## src/rtl/seq_ctrl_ws_pkg.sv

```systemverilog
// Shared phase/opcode types and helpers for the VeriRisc sequence controller.
package seq_ctrl_pkg;

    typedef enum logic [2:0] {
        INST_ADDR  = 3'd0,
        INST_FETCH = 3'd1,
        INST_LOAD  = 3'd2,
        IDLE       = 3'd3,
        OP_ADDR    = 3'd4,
        OP_FETCH   = 3'd5,
        ALU_OP     = 3'd6,
        STORE      = 3'd7
    } phase_e;

    typedef enum logic [2:0] {
        OP_HLT = 3'd0,
        OP_SKZ = 3'd1,
        OP_ADD = 3'd2,
        OP_AND = 3'd3,
        OP_XOR = 3'd4,
        OP_LDA = 3'd5,
        OP_STO = 3'd6,
        OP_JMP = 3'd7
    } opcode_e;

    // Opcodes wider than this carry reserved encodings that run as NOP.
    localparam int unsigned STD_OPC_W  = 3;
    localparam int unsigned WAIT_CNT_W = 8;

    function automatic logic is_aluop(input opcode_e op);
        return (op == OP_ADD) || (op == OP_AND) || (op == OP_XOR) || (op == OP_LDA);
    endfunction

endpackage

```

## src/rtl/seq_ctrl_ws_if.sv

```systemverilog
// Controller <-> datapath bundle: IR/flag/memory inputs and the control strobes.
interface seq_ctrl_ws_if #(
    parameter int unsigned OPC_W = 3
);
    logic [OPC_W-1:0] opcode;
    logic             zero;
    logic             mem_rdy;
    logic             resume;

    logic             rd;
    logic             wr;
    logic             ld_ir;
    logic             ld_acc;
    logic             ld_pc;
    logic             inc_pc;
    logic             halt;
    logic             data_e;
    logic             sel;
    logic [2:0]       phase;
    logic             timeout;

    modport master (
        input  opcode, zero, mem_rdy, resume,
        output rd, wr, ld_ir, ld_acc, ld_pc, inc_pc, halt, data_e, sel, phase, timeout
    );

    modport slave (
        output opcode, zero, mem_rdy, resume,
        input  rd, wr, ld_ir, ld_acc, ld_pc, inc_pc, halt, data_e, sel, phase, timeout
    );
endinterface

```

## src/rtl/seq_ctrl_ws_decode.sv

```systemverilog
// Combinational strobe decode from phase, opcode, zero flag and first-cycle flag.
module seq_ctrl_decode
    import seq_ctrl_pkg::*;
#(
    parameter int unsigned OPC_W = 3
) (
    input  phase_e           phase_i,
    input  logic [OPC_W-1:0] opcode_i,
    input  logic             zero_i,
    input  logic             first_i,
    output logic             rd_o,
    output logic             wr_o,
    output logic             ld_ir_o,
    output logic             ld_acc_o,
    output logic             ld_pc_o,
    output logic             inc_pc_o,
    output logic             halt_o,
    output logic             data_e_o,
    output logic             sel_o
);

    logic    std_op;
    opcode_e op;
    logic    alu_op;
    logic    hlt_op;
    logic    skz_op;
    logic    sto_op;
    logic    jmp_op;

    always_comb begin
        std_op = ((opcode_i >> STD_OPC_W) == '0);
        op     = opcode_e'(opcode_i[STD_OPC_W-1:0]);
        alu_op = std_op && is_aluop(op);
        hlt_op = std_op && (op == OP_HLT);
        skz_op = std_op && (op == OP_SKZ);
        sto_op = std_op && (op == OP_STO);
        jmp_op = std_op && (op == OP_JMP);
    end

    always_comb begin
        rd_o     = 1'b0;
        wr_o     = 1'b0;
        ld_ir_o  = 1'b0;
        ld_acc_o = 1'b0;
        ld_pc_o  = 1'b0;
        inc_pc_o = 1'b0;
        halt_o   = 1'b0;
        data_e_o = 1'b0;
        sel_o    = 1'b0;
        case (phase_i)
            INST_ADDR: begin
                sel_o = 1'b1;
            end
            INST_FETCH: begin
                sel_o = 1'b1;
                rd_o  = 1'b1;
            end
            INST_LOAD, IDLE: begin
                sel_o   = 1'b1;
                rd_o    = 1'b1;
                ld_ir_o = 1'b1;
            end
            // Reserved opcodes still step the PC past themselves here.
            OP_ADDR: begin
                inc_pc_o = first_i;
                halt_o   = hlt_op;
            end
            OP_FETCH: begin
                rd_o = alu_op;
            end
            ALU_OP: begin
                rd_o     = alu_op;
                inc_pc_o = skz_op && zero_i;
                ld_pc_o  = jmp_op;
                data_e_o = sto_op;
            end
            STORE: begin
                rd_o     = alu_op;
                ld_acc_o = alu_op;
                ld_pc_o  = jmp_op;
                wr_o     = sto_op;
                data_e_o = sto_op;
            end
            default: ;
        endcase
    end

endmodule

```

## src/rtl/seq_ctrl_ws.sv

```systemverilog
// VeriRisc sequence controller with memory wait states, resumable halt and stall watchdog.
// Build macro SEQ_CTRL_WAIT_EN enables mem_rdy stalls and the watchdog.
//
// state      | meaning
// INST_ADDR  | drive PC onto address bus
// INST_FETCH | read instruction (memory phase)
// INST_LOAD  | load IR
// IDLE       | IR settle
// OP_ADDR    | step PC (first cycle); park here on HLT until resume
// OP_FETCH   | read operand (memory phase for ALU ops)
// ALU_OP     | execute / skip / jump
// STORE      | write back (memory phase for STO)
module seq_ctrl_ws
    import seq_ctrl_pkg::*;
#(
    parameter int unsigned OPC_W    = 3,
    parameter int unsigned MAX_WAIT = 15
) (
    input  logic          clk,
    input  logic          rst_n,
    seq_ctrl_ws_if.master bus
);

    phase_e phase_q, phase_d;
    logic   hold_q, hold_d;
    logic   advance;
    logic   wd_fire;

    logic   rd, wr, ld_ir, ld_acc, ld_pc, inc_pc, halt, data_e, sel;

`ifdef SEQ_CTRL_WAIT_EN
    localparam logic [WAIT_CNT_W-1:0] WAIT_LIMIT = WAIT_CNT_W'(MAX_WAIT);

    logic [WAIT_CNT_W-1:0] stall_cnt_q, stall_cnt_d;
    logic                  mem_phase;
`else
    logic unused_wait;
    assign unused_wait = bus.mem_rdy ^ (MAX_WAIT == 0);
`endif

    seq_ctrl_decode #(
        .OPC_W (OPC_W)
    ) u_decode (
        .phase_i  (phase_q),
        .opcode_i (bus.opcode),
        .zero_i   (bus.zero),
        .first_i  (!hold_q),
        .rd_o     (rd),
        .wr_o     (wr),
        .ld_ir_o  (ld_ir),
        .ld_acc_o (ld_acc),
        .ld_pc_o  (ld_pc),
        .inc_pc_o (inc_pc),
        .halt_o   (halt),
        .data_e_o (data_e),
        .sel_o    (sel)
    );

    always_ff @(posedge clk or negedge rst_n) begin
        if (!rst_n) begin
            phase_q     <= INST_ADDR;
            hold_q      <= 1'b0;
`ifdef SEQ_CTRL_WAIT_EN
            stall_cnt_q <= '0;
`endif
        end else begin
            phase_q     <= phase_d;
            hold_q      <= hold_d;
`ifdef SEQ_CTRL_WAIT_EN
            stall_cnt_q <= stall_cnt_d;
`endif
        end
    end

    always_comb begin
        advance = 1'b1;
        wd_fire = 1'b0;
`ifdef SEQ_CTRL_WAIT_EN
        mem_phase   = (phase_q == INST_FETCH) ||
                      ((phase_q == OP_FETCH) && rd) ||
                      ((phase_q == STORE) && wr);
        stall_cnt_d = stall_cnt_q;
        if ((phase_q == OP_ADDR) && halt) begin
            advance = bus.resume;
        end else if (mem_phase && !bus.mem_rdy) begin
            // Watchdog takes over the advance once the stall budget is spent.
            if (stall_cnt_q == WAIT_LIMIT) begin
                wd_fire = 1'b1;
            end else begin
                advance     = 1'b0;
                stall_cnt_d = stall_cnt_q + 1'b1;
            end
        end
        if (advance) begin
            stall_cnt_d = '0;
        end
`else
        if ((phase_q == OP_ADDR) && halt) begin
            advance = bus.resume;
        end
`endif
        phase_d = advance ? phase_e'(phase_q + 3'd1) : phase_q;
        hold_d  = !advance;
    end

    always_comb begin
        bus.rd      = rd;
        bus.wr      = wr;
        bus.ld_ir   = ld_ir;
        bus.ld_acc  = ld_acc;
        bus.ld_pc   = ld_pc;
        bus.inc_pc  = inc_pc;
        bus.halt    = halt;
        bus.data_e  = data_e;
        bus.sel     = sel;
        bus.phase   = phase_q;
        bus.timeout = wd_fire;
    end

endmodule

```

## src/flat_wrapper.sv

```systemverilog
// flat-port wrapper written by rule: the top's interface ports become plain ports
module seq_ctrl_ws_flat import seq_ctrl_pkg::*;
#(
    parameter int unsigned OPC_W    = 3,
    parameter int unsigned MAX_WAIT = 15
)
  (clk, rst_n, bus_opcode, bus_zero, bus_mem_rdy, bus_resume, bus_rd, bus_wr, bus_ld_ir, bus_ld_acc, bus_ld_pc, bus_inc_pc, bus_halt, bus_data_e, bus_sel, bus_phase, bus_timeout);
  seq_ctrl_ws_if #(.OPC_W(OPC_W)) bus_i ();
  input  logic clk;
  input  logic rst_n;
  input wire logic [$bits(bus_i.opcode)-1:0] bus_opcode;
  input wire logic [$bits(bus_i.zero)-1:0] bus_zero;
  input wire logic [$bits(bus_i.mem_rdy)-1:0] bus_mem_rdy;
  input wire logic [$bits(bus_i.resume)-1:0] bus_resume;
  output wire logic [$bits(bus_i.rd)-1:0] bus_rd;
  output wire logic [$bits(bus_i.wr)-1:0] bus_wr;
  output wire logic [$bits(bus_i.ld_ir)-1:0] bus_ld_ir;
  output wire logic [$bits(bus_i.ld_acc)-1:0] bus_ld_acc;
  output wire logic [$bits(bus_i.ld_pc)-1:0] bus_ld_pc;
  output wire logic [$bits(bus_i.inc_pc)-1:0] bus_inc_pc;
  output wire logic [$bits(bus_i.halt)-1:0] bus_halt;
  output wire logic [$bits(bus_i.data_e)-1:0] bus_data_e;
  output wire logic [$bits(bus_i.sel)-1:0] bus_sel;
  output wire logic [$bits(bus_i.phase)-1:0] bus_phase;
  output wire logic [$bits(bus_i.timeout)-1:0] bus_timeout;
  assign bus_i.opcode = bus_opcode;
  assign bus_i.zero = bus_zero;
  assign bus_i.mem_rdy = bus_mem_rdy;
  assign bus_i.resume = bus_resume;
  assign bus_rd = bus_i.rd;
  assign bus_wr = bus_i.wr;
  assign bus_ld_ir = bus_i.ld_ir;
  assign bus_ld_acc = bus_i.ld_acc;
  assign bus_ld_pc = bus_i.ld_pc;
  assign bus_inc_pc = bus_i.inc_pc;
  assign bus_halt = bus_i.halt;
  assign bus_data_e = bus_i.data_e;
  assign bus_sel = bus_i.sel;
  assign bus_phase = bus_i.phase;
  assign bus_timeout = bus_i.timeout;
  seq_ctrl_ws #(.OPC_W(OPC_W), .MAX_WAIT(MAX_WAIT)) u_core (.clk(clk), .rst_n(rst_n), .bus(bus_i));
endmodule
```

## config.mk

```make
export PLATFORM = asap7
export DESIGN_NAME = seq_ctrl_ws_flat
export DESIGN_NICKNAME = d
export VERILOG_FILES = /design/src/rtl/seq_ctrl_ws_pkg.sv /design/src/rtl/seq_ctrl_ws_if.sv /design/src/rtl/seq_ctrl_ws_decode.sv /design/src/rtl/seq_ctrl_ws.sv /design/src/flat_wrapper.sv
export SDC_FILE = /design/constraint.sdc
export NUM_CORES = 1
export LEC_CHECK = 0
export ABC_CLOCK_PERIOD_IN_PS = 134
export BUFFER_PORTS_ARGS = -buffer_cell BUFx3_ASAP7_75t_R
export CAP_MARGIN = 30
export CELL_PAD_IN_SITES_DETAIL_PLACEMENT = 0
export CELL_PAD_IN_SITES_GLOBAL_PLACEMENT = 1
export CORE_MARGIN = 1
export CORE_UTILIZATION = 27
export CORNER = BC
export DETAILED_ROUTE_END_ITERATION = 7
export GPL_ROUTABILITY_DRIVEN = 0
export PLACE_DENSITY_LB_ADDON = 0.1
export SLEW_MARGIN = 0
export SYNTH_ARGS = -nofsm -noshare
export SYNTH_HDL_FRONTEND = slang
export SYNTH_SLANG_ARGS = --single-unit
```

## constraint.sdc

```tcl
# times in ps, capacitances in fF
create_clock -name clk -period 134 [get_ports clk]
set_input_delay 26.8 -clock clk [delete_from_list [all_inputs] [get_ports clk]]
set_output_delay 26.8 -clock clk [all_outputs]
set_load 2 [all_outputs]
```

==> results.ini, run 1 <==
[cts]
cts_tree=built
htree_levels=1
clock_latency_ps=25
cts-buffers-inserted=3
clockRootBuffer=BUFx2
clock_path_buffers=2
cts.sinks=4
clkSlewWorstSetupHoldPaths_ps=7

[final_layout]
areaGrowthSynthToFinish_pct=96.99
regArea_um2=1.516
fillers=98
finalNonFillerCells=100
nets=82
fin_area_um2=8.646
drive_gt1_share_pct=68.06
multiInputGateArea_um2=2.216
antenna_cells=0

[route]
num_vias=439
wl_m2_um=33
viasPerCell=4.390
wl_m4_um=12
dr.first_iter.drc_count=3
postRouteAntennaNets=0
wl_um=109
wl_m3_um=56
drt-pass1-iter-count=2
remaining_drc_errors=0
routedWlPerCell_um=1.090

[critical_path]
cp_num_buf_inv=3
crit_path_start=u_core.bus.phase[1]
cp_slowest_cell=DFFASRHQNx1
crit_path_frequent_cell=BUFx3
critPathMaxStageDelay_ps=47
worstPathArrival_ps=151
worstPathRequired_ps=107
critPathTopFamily=buffers and inverters
worstSetupPathType=flip-flop to primary output
ff2ff_setup_slack_ps=-6
r2r_start=u_core.bus.phase[1]
crit_chain=BUFx3 > NAND2x2 > BUFx3 > NOR2x1 > AO21x1 > BUFx3
worstPathMaxFanout=3
end_kind=primary output
worstSetupStartpointType=flip-flop

[global_routing]
grt.overflow.total=0
gr-usage-all-layers_pct=4.272
grt_max_degree=6
grt_pass1_vias=472
grt_pass1_wl_um=190

[sta]
worst_slew_pin_slew_ps=37.47
hold_violations=0
fin_skew_ps=0.8931
slew_headroom_pct=88.29
worst_hold_slack_ps=5.202
setup_viol=14
period_share_pct=132.8
rsz0062_at_grt=yes
finalMaxSlewViolations=0
worst_slack_ps=-44.02
fin_crit_ps=178.0
max_clock_freq_mhz=5617

[placed_design]
place_area_um2=7.246
hpwl_um=89.10
placedCellCount=88
dp_slack_ps=-22.62
port-buffer-count=18

[die]
dieWidth_um=6.031
core_um2=15.10
num_rows=14
fp.dieH_um=6.031
ioPinCount=21
start_util_pct=29.06
die_area_um2=36.37

[logic_synthesis]
synth_cells=34
synthTopCellsByArea=DFFASRHQNx1 (35%), NOR2x1 (8.0%), BUFx6f (6.6%)
synth_cell_type_count=21
synth_top_area_share_pct=34.55
ys.flop_type=DFFASRHQNx1
ys_ff_latch=4
post-synth-top-area-cell=DFFASRHQNx1
synth-seq-area-share_pct=34.55
syn_area_per_cell_um2=0.1291
ys_top_cells_by_count=INVx1 (6), DFFASRHQNx1 (4), NOR2x1 (4), BUFx6f (2), OA21x2 (2)
syn_area_um2=4.389
synth-async-reset-ratio_pct=100.0
synth_most_common_cell=INVx1
yosys_warnings=1

[outcome]
status=finished with violations
violations=setup timing

[flow_run]
drv_cap=0

[pwr]
power.density_nw_per_um2=61580
ir_worst_vdd_mv=12.02
finalPower_w=0.0005324
leakage_nw=5.481

[min_path]
hp-class=primary input to async pin

[state kept, by name (all words and copies together) (netlist names)]
| name | flops |
|---|---|
| u_core.bus.phase | 3 |
| u_core.hold_q | 1 |
[metrics by stage]
step                      util, %  TNS, ps
after floorplan                 -   -53.93
after global placement      47.97   -89.63
after detailed placement    47.97   -93.42
after CTS                   56.08   -323.8
after global routing        57.24   -379.4
final                       57.24   -326.4
[worst register-to-register path, stage by stage (launching register included)]
cell         delay, ps
DFFASRHQNx1         47
BUFx3               19
NAND2x2              7
OR5x1               31
BUFx3               17
NOR2x1               7
[power by group]
group / leakage [nW] / switching [W] / internal [W]
clock: 0.130 / 0.0000173 / 0.0000294
combinational: 4.88 / 0.000157 / 0.000240
sequential: 0.468 / 0.0000196 / 0.0000698
[layout by cell type, fill, tap and decap left out, drive strengths merged, types with 2 or more instances in the layout]
| cell | netlist | routed |
|---|---|---|
| OA21 | 2 | 2 |
| BUF | 3 | 38 |
| TIEHI | 1 | 4 |
| AND4 | 2 | 2 |
| AND2 | 2 | 2 |
| INV | 6 | 6 |
| DFFASRHQN | 4 | 4 |
| NOR2 | 4 | 4 |
[cell families after synthesis]
| group | count (synthesis) | share of synthesized area, % |
|---|---|---|
| xor+xnor | 2 | 7.309 |
| flops | 4 | 34.55 |
| simple gates | 12 | 29.24 |
| other cells | 2 | 1.993 |
| buf+inv | 9 | 14.29 |
| compound gates | 5 | 12.62 |
[layer usage]
layer  up-vias  global-route usage, %  part of all wire [%]
M1         180                      -                     -
M2         224                  6.582                    30
M3          25                  8.958                    51
M4          10                  3.341                    11
M5           0                  2.086                   5.5
M6           0                      0                     0
M7           -                      0                     0
[final cells by class]
class / instances / share of cell area (%)
sequential: 4 / 17.54
tap: 28 / 9.444
inverter: 6 / 3.710
clock buffer: 3 / 2.530
tie: 5 / 2.530
multi-input combinational: 19 / 25.63
timing repair buffer: 35 / 38.62
[what timing repair did]
| action | CTS | global route |
|---|---|---|
| pin swaps | 6 | 1 |
| hold endpoints to repair | 4 | 0 |
| gates resized for setup | 13 | 1 |
| hold buffers | 1 | 0 |
| setup buffers | 6 | 3 |
| endpoints found under the setup margin | 14 | 15 |
[worst paths after layout]
check / endpoint / cells past startpoint
worst max-delay path: bus_inc_pc / 6
worst min-delay path: u_core.hold_q / 2
worst max register to register: u_core.hold_q / 5
worst min register to register: u_core.bus.phase[0] / 1
max in group asynchronous: u_core.bus.phase[1] / 2
min in group clk: u_core.hold_q / 2
Power figures use the tool's default switching activity.
==> run 2: changes to the inputs <==
Settings changed: RECOVER_POWER set to 25, REMOVE_ABC_BUFFERS set to 1.
==> results.ini, run 2 (synthesis gave the netlist of run 1 again) <==
[final_layout]
nets=83
areaGrowthSynthToFinish_pct=99.98
finalNonFillerCells=101
fillers=97
final_cell_mix=BUFx3 (28), BUFx6f (6), BUFx2 (5)
final_common_cell=BUFx3
antenna_cells=0
drive_gt1_share_pct=68.49
largest_reg_flops=3

[sta]
max_clock_freq_mhz=5589
fin_crit_ps=178.9
worst_slack_ps=-44.91
fin_skew_ps=1.095
worst_slew_pin_slew_ps=43.36
hold_violations=0
setup_viol=14
finalMaxSlewViolations=0
slew_headroom_pct=86.45
rsz0062_at_grt=yes
period_share_pct=133.5
worst_hold_slack_ps=6.600

[global_routing]
gr-usage-all-layers_pct=4.314
grt_max_degree=6
grt_pass1_wl_um=188
grt.overflow.total=0
grt_pass1_vias=466

[cts]
clock_latency_ps=26
clockRootBuffer=BUFx2
clkSlewWorstSetupHoldPaths_ps=8
htree_levels=1
cts-buffers-inserted=3
cts.sinks=4
cts_tree=built
clock_path_buffers=2

[placed_design]
dp_slack_ps=-23.35
placedCellCount=91
port-buffer-count=18
hpwl_um=88.60

[critical_path]
worstPathArrival_ps=152
crit_path_start=u_core.bus.phase[1]
r2r_cells=5
worstPathMaxFanout=3
worstSetupStartpointType=flip-flop
r2r_start=u_core.bus.phase[1]
end_kind=primary output
worstPathRequired_ps=107
endpoint=bus_inc_pc
ff2ff_setup_slack_ps=-7
rr_endpoint=u_core.hold_q
worstSetupPathType=flip-flop to primary output

[die]
num_rows=14
ioPinCount=21
start_util_pct=29.06
core_um2=15.10
fp.dieH_um=6.031
dieWidth_um=6.031
die_area_um2=36.37

[outcome]
status=finished with violations
violations=setup timing

[route]
viasPerCell=4.188
routedWlPerCell_um=1.030
dr.first_iter.drc_count=9
num_vias=423
wl_um=104
remaining_drc_errors=0
drt-pass1-iter-count=2
postRouteAntennaNets=0

[flow_run]
drv_cap=0

[pwr]
ir_worst_vdd_mv=12.87
leakage_nw=5.567
power.density_nw_per_um2=62410

[min_path]
hp-class=primary input to async pin

==> run 2: cell count changes in the layout (fill, tap and decap cells not counted), sizes merged <==
cell | previous run | this run
BUF | 38 | 39
==> run 2: layout make-up <==
class | instances | area (um2) | area share (%)
Multi-Input combinational cell | 19 | 2.216 | 25.25
Tie cell | 5 | 0.2187 | 2.492
Inverter | 6 | 0.3208 | 3.654
Tap cell | 28 | 0.8165 | 9.302
Sequential cell | 4 | 1.516 | 17.28
Timing Repair Buffer | 36 | 3.470 | 39.53
Clock buffer | 3 | 0.2187 | 2.492
==> run 2: repair_timing <==
item,in CTS,in global routing
pin swaps,4,2
hold buffers,1,0
cloned,0,0
setup buffers,7,2
gates resized for setup,13,2
setup endpoints to repair,14,15
hold endpoints to repair,4,0
==> run 2: worst min path at each step <==
stage	startpoint	end	slack (ps)	cells past startpoint
after floorplan	rst_n	u_core.bus.phase[0]	10	0
after global placement	rst_n	u_core.bus.phase[0]	20	1
after detailed placement	rst_n	u_core.bus.phase[0]	20	1
after CTS	rst_n	u_core.bus.phase[1]	5	2
after global routing	rst_n	u_core.bus.phase[1]	6	2
final	rst_n	u_core.bus.phase[1]	7	2
==> run 2: critical path, stage by stage, from the launching register on <==
cell and delay (ps):
DFFASRHQNx1 48, BUFx3 20, NAND2x2 9, BUFx3 14, NOR2x1 6, AO21x1 14, BUFx3 14
==> run 2: where the power goes <==
group           total, W  internal, W  switching, W
logic           0.000408     0.000254      0.000155
clock network  0.0000481    0.0000294     0.0000186
registers      0.0000917    0.0000698     0.0000219
==> run 2: per-stage QoR <==
step / util, % / total power, W / setup TNS, ps / cell area [um2]
after global routing: 58.11 / 0.0005714 / -427.8 / 8.777
final: 58.11 / 0.0005478 / -359.6 / 8.777
after detailed placement: 49.71 / 0.0004027 / -103.0 / 7.509
after CTS: 57.82 / 0.0005432 / -357.4 / 8.733
after floorplan: - / 0.0002367 / -70.16 / 4.155
after global placement: 49.71 / 0.0004001 / -95.44 / 7.509
==> run 2: routing by layer <==
layer	share of wire [%]	routed length [um]	global-route usage, %	vias up
M4	12	12	3.461	8
M5	3.8	4	2.209	0
M3	50	52	8.410	24
M7	0	0	0	-
M6	0	0	0	0
M2	34	35	7.226	209
M1	-	-	-	182
==> run 3: changes to the inputs <==
--- a/config.mk
+++ b/config.mk
@@ -8,5 +8,5 @@
 export ABC_CLOCK_PERIOD_IN_PS = 134
 export BUFFER_PORTS_ARGS = -buffer_cell BUFx3_ASAP7_75t_R
-export CAP_MARGIN = 30
+export CAP_MARGIN = 15
 export CELL_PAD_IN_SITES_DETAIL_PLACEMENT = 0
 export CELL_PAD_IN_SITES_GLOBAL_PLACEMENT = 1
==> constraint.sdc (replaced) <==
# times in ps, capacitances in fF
create_clock -name clk -period 134 [get_ports clk]
set_input_delay 26.8 -clock clk [delete_from_list [all_inputs] [get_ports clk]]
set_output_delay 26.8 -clock clk [all_outputs]
set_load 0.5 [all_outputs]
==> results.ini, run 3 (synthesis gave the netlist of run 1 again) <==
[sta]
slew_headroom_pct=86.67
fin_skew_ps=1.305
setup_viol=14
finalMaxSlewViolations=0
hold_violations=0
period_share_pct=130.7
worst_slew_pin_slew_ps=42.66
worst_slack_ps=-41.08
rsz0062_at_grt=yes
max_clock_freq_mhz=5712
fin_crit_ps=175.1

[global_routing]
use_m4_pct=3.461
gr-usage-all-layers_pct=4.104
m2_usage_pct=6.787
grt_pass1_wl_um=176
grt_max_degree=6
grt_pass1_vias=426
grt.overflow.total=0
grt_util_m3_pct=7.861
top_usage_layer=M3

[min_path]
hp-class=primary input to async pin

[final_layout]
regArea_um2=1.516
fillers=95
fin_area_um2=8.835
final_common_cell=BUFx3
finalNonFillerCells=103
areaGrowthSynthToFinish_pct=101.3
largest_reg_flops=3
multiInputGateArea_um2=2.216
final_cell_mix=BUFx3 (32), BUFx2 (5), NOR2x1 (4), DFFASRHQNx1 (4), TIEHIx1 (4)
nets=85
antenna_cells=0
drive_gt1_share_pct=69.33

[pwr]
power_frac_comb_pct=74.1
power_frac_seq_pct=16.7
ir_worst_vdd_mv=11.91
power.internal_w=0.0003576
p_clk_share_pct=9.2
p_sw_w=0.0001775
leakage_nw=5.494
power.density_nw_per_um2=60560
swShare_pct=33.16

[critical_path]
crit_path_start=u_core.bus.phase[0]
worstPathMaxFanout=5
end_kind=primary output
r2r_start=u_core.bus.phase[2]
worstSetupStartpointType=flip-flop
worstPathRequired_ps=107
worstSetupPathType=flip-flop to primary output
worstPathArrival_ps=148

[route]
dr.first_iter.drc_count=7
viasPerCell=4.272
routedWlPerCell_um=1.107
remaining_drc_errors=0
postRouteAntennaNets=0
wl_um=114
drt-pass1-iter-count=2
num_vias=440

[die]
dieWidth_um=6.031
num_rows=14
core_um2=15.10
ioPinCount=21
die_area_um2=36.37
start_util_pct=29.06
fp.dieH_um=6.031

[cts]
clock_path_buffers=2
clockRootBuffer=BUFx2
htree_levels=1
cts.sinks=4
clock_latency_ps=26
cts_tree=built
clkSlewWorstSetupHoldPaths_ps=8
cts-buffers-inserted=3

[placed_design]
hpwl_um=87.60
port-buffer-count=18
place_area_um2=7.509
placedCellCount=91

[outcome]
status=finished with violations
violations=setup timing

[flow_run]
drv_cap=0

==> run 3: area by class of cell <==
type,count,area share [%]
Tie cell,5,2.475
Inverter,6,3.960
Multi-Input combinational cell,19,25.08
Timing Repair Buffer,38,39.60
Tap cell,28,9.241
Clock buffer,3,2.475
Sequential cell,4,17.16
==> run 3: path summary, 6_finish.rpt <==
path | end | depth (start not counted) | slack, ps
worst max-delay path | bus_ld_acc | 4 | -41
worst min-delay path | u_core.bus.phase[1] | 2 | 6
worst max register to register | u_core.hold_q | 4 | -5
worst min register to register | u_core.bus.phase[2] | 2 | 65
max in group asynchronous | u_core.hold_q | 2 | 116
min in group clk | u_core.hold_q | 2 | 8
==> run 3: per-layer routing <==
layer	part of all wire, %	routed length (um)	up-vias
M1	-	-	186
M2	30	34	221
M3	52	59	25
M4	12	14	8
M5	4.4	5	0
M6	0	0	0
M7	0	0	-
==> run 3: worst max-delay path, cell delays in order, from the launching register on <==
cell and delay, ps:
DFFASRHQNx1 55, BUFx3 23, OR4x1 26, INVx1 7
BUFx3 12
==> run 3: power by group through the flow <==
stage               clock network (W)  registers, W   logic, W
global route                0.0000515     0.0000913   0.000413
CTS                         0.0000485     0.0000901   0.000309
detailed placement                  0     0.0000967   0.000280
global placement                    0     0.0000965   0.000277
finish                      0.0000492     0.0000895   0.000396
floorplan                           0      0.000114  0.0000968
==> run 3: stage by stage <==
| step | hold WS [ps] | TNS (ps) | util [%] | power (W) | worst slack, ps |
|---|---|---|---|---|---|
| after floorplan | 9.897 | -44.41 | - | 0.0002112 | -15.41 |
| after global placement | 20.43 | -83.48 | 49.71 | 0.0003737 | -20.54 |
| after detailed placement | 20.49 | -90.52 | 49.71 | 0.0003766 | -21.96 |
| after CTS | 4.700 | -336.8 | 53.09 | 0.0004474 | -41.99 |
| after global routing | 6.403 | -415.8 | 58.49 | 0.0005556 | -46.23 |
| final | 6.464 | -350.5 | 58.49 | 0.0005351 | -41.08 |
==> run 3: repair_timing <==
| item | 4_1_cts | 5_1_grt |
|---|---|---|
| setup buffers | 2 | 6 |
| pin swaps | 3 | 3 |
| setup endpoints to repair | 14 | 14 |
| endpoints found under the hold margin | 4 | 0 |
| hold buffers | 1 | 0 |
| resized for setup | 3 | 8 |
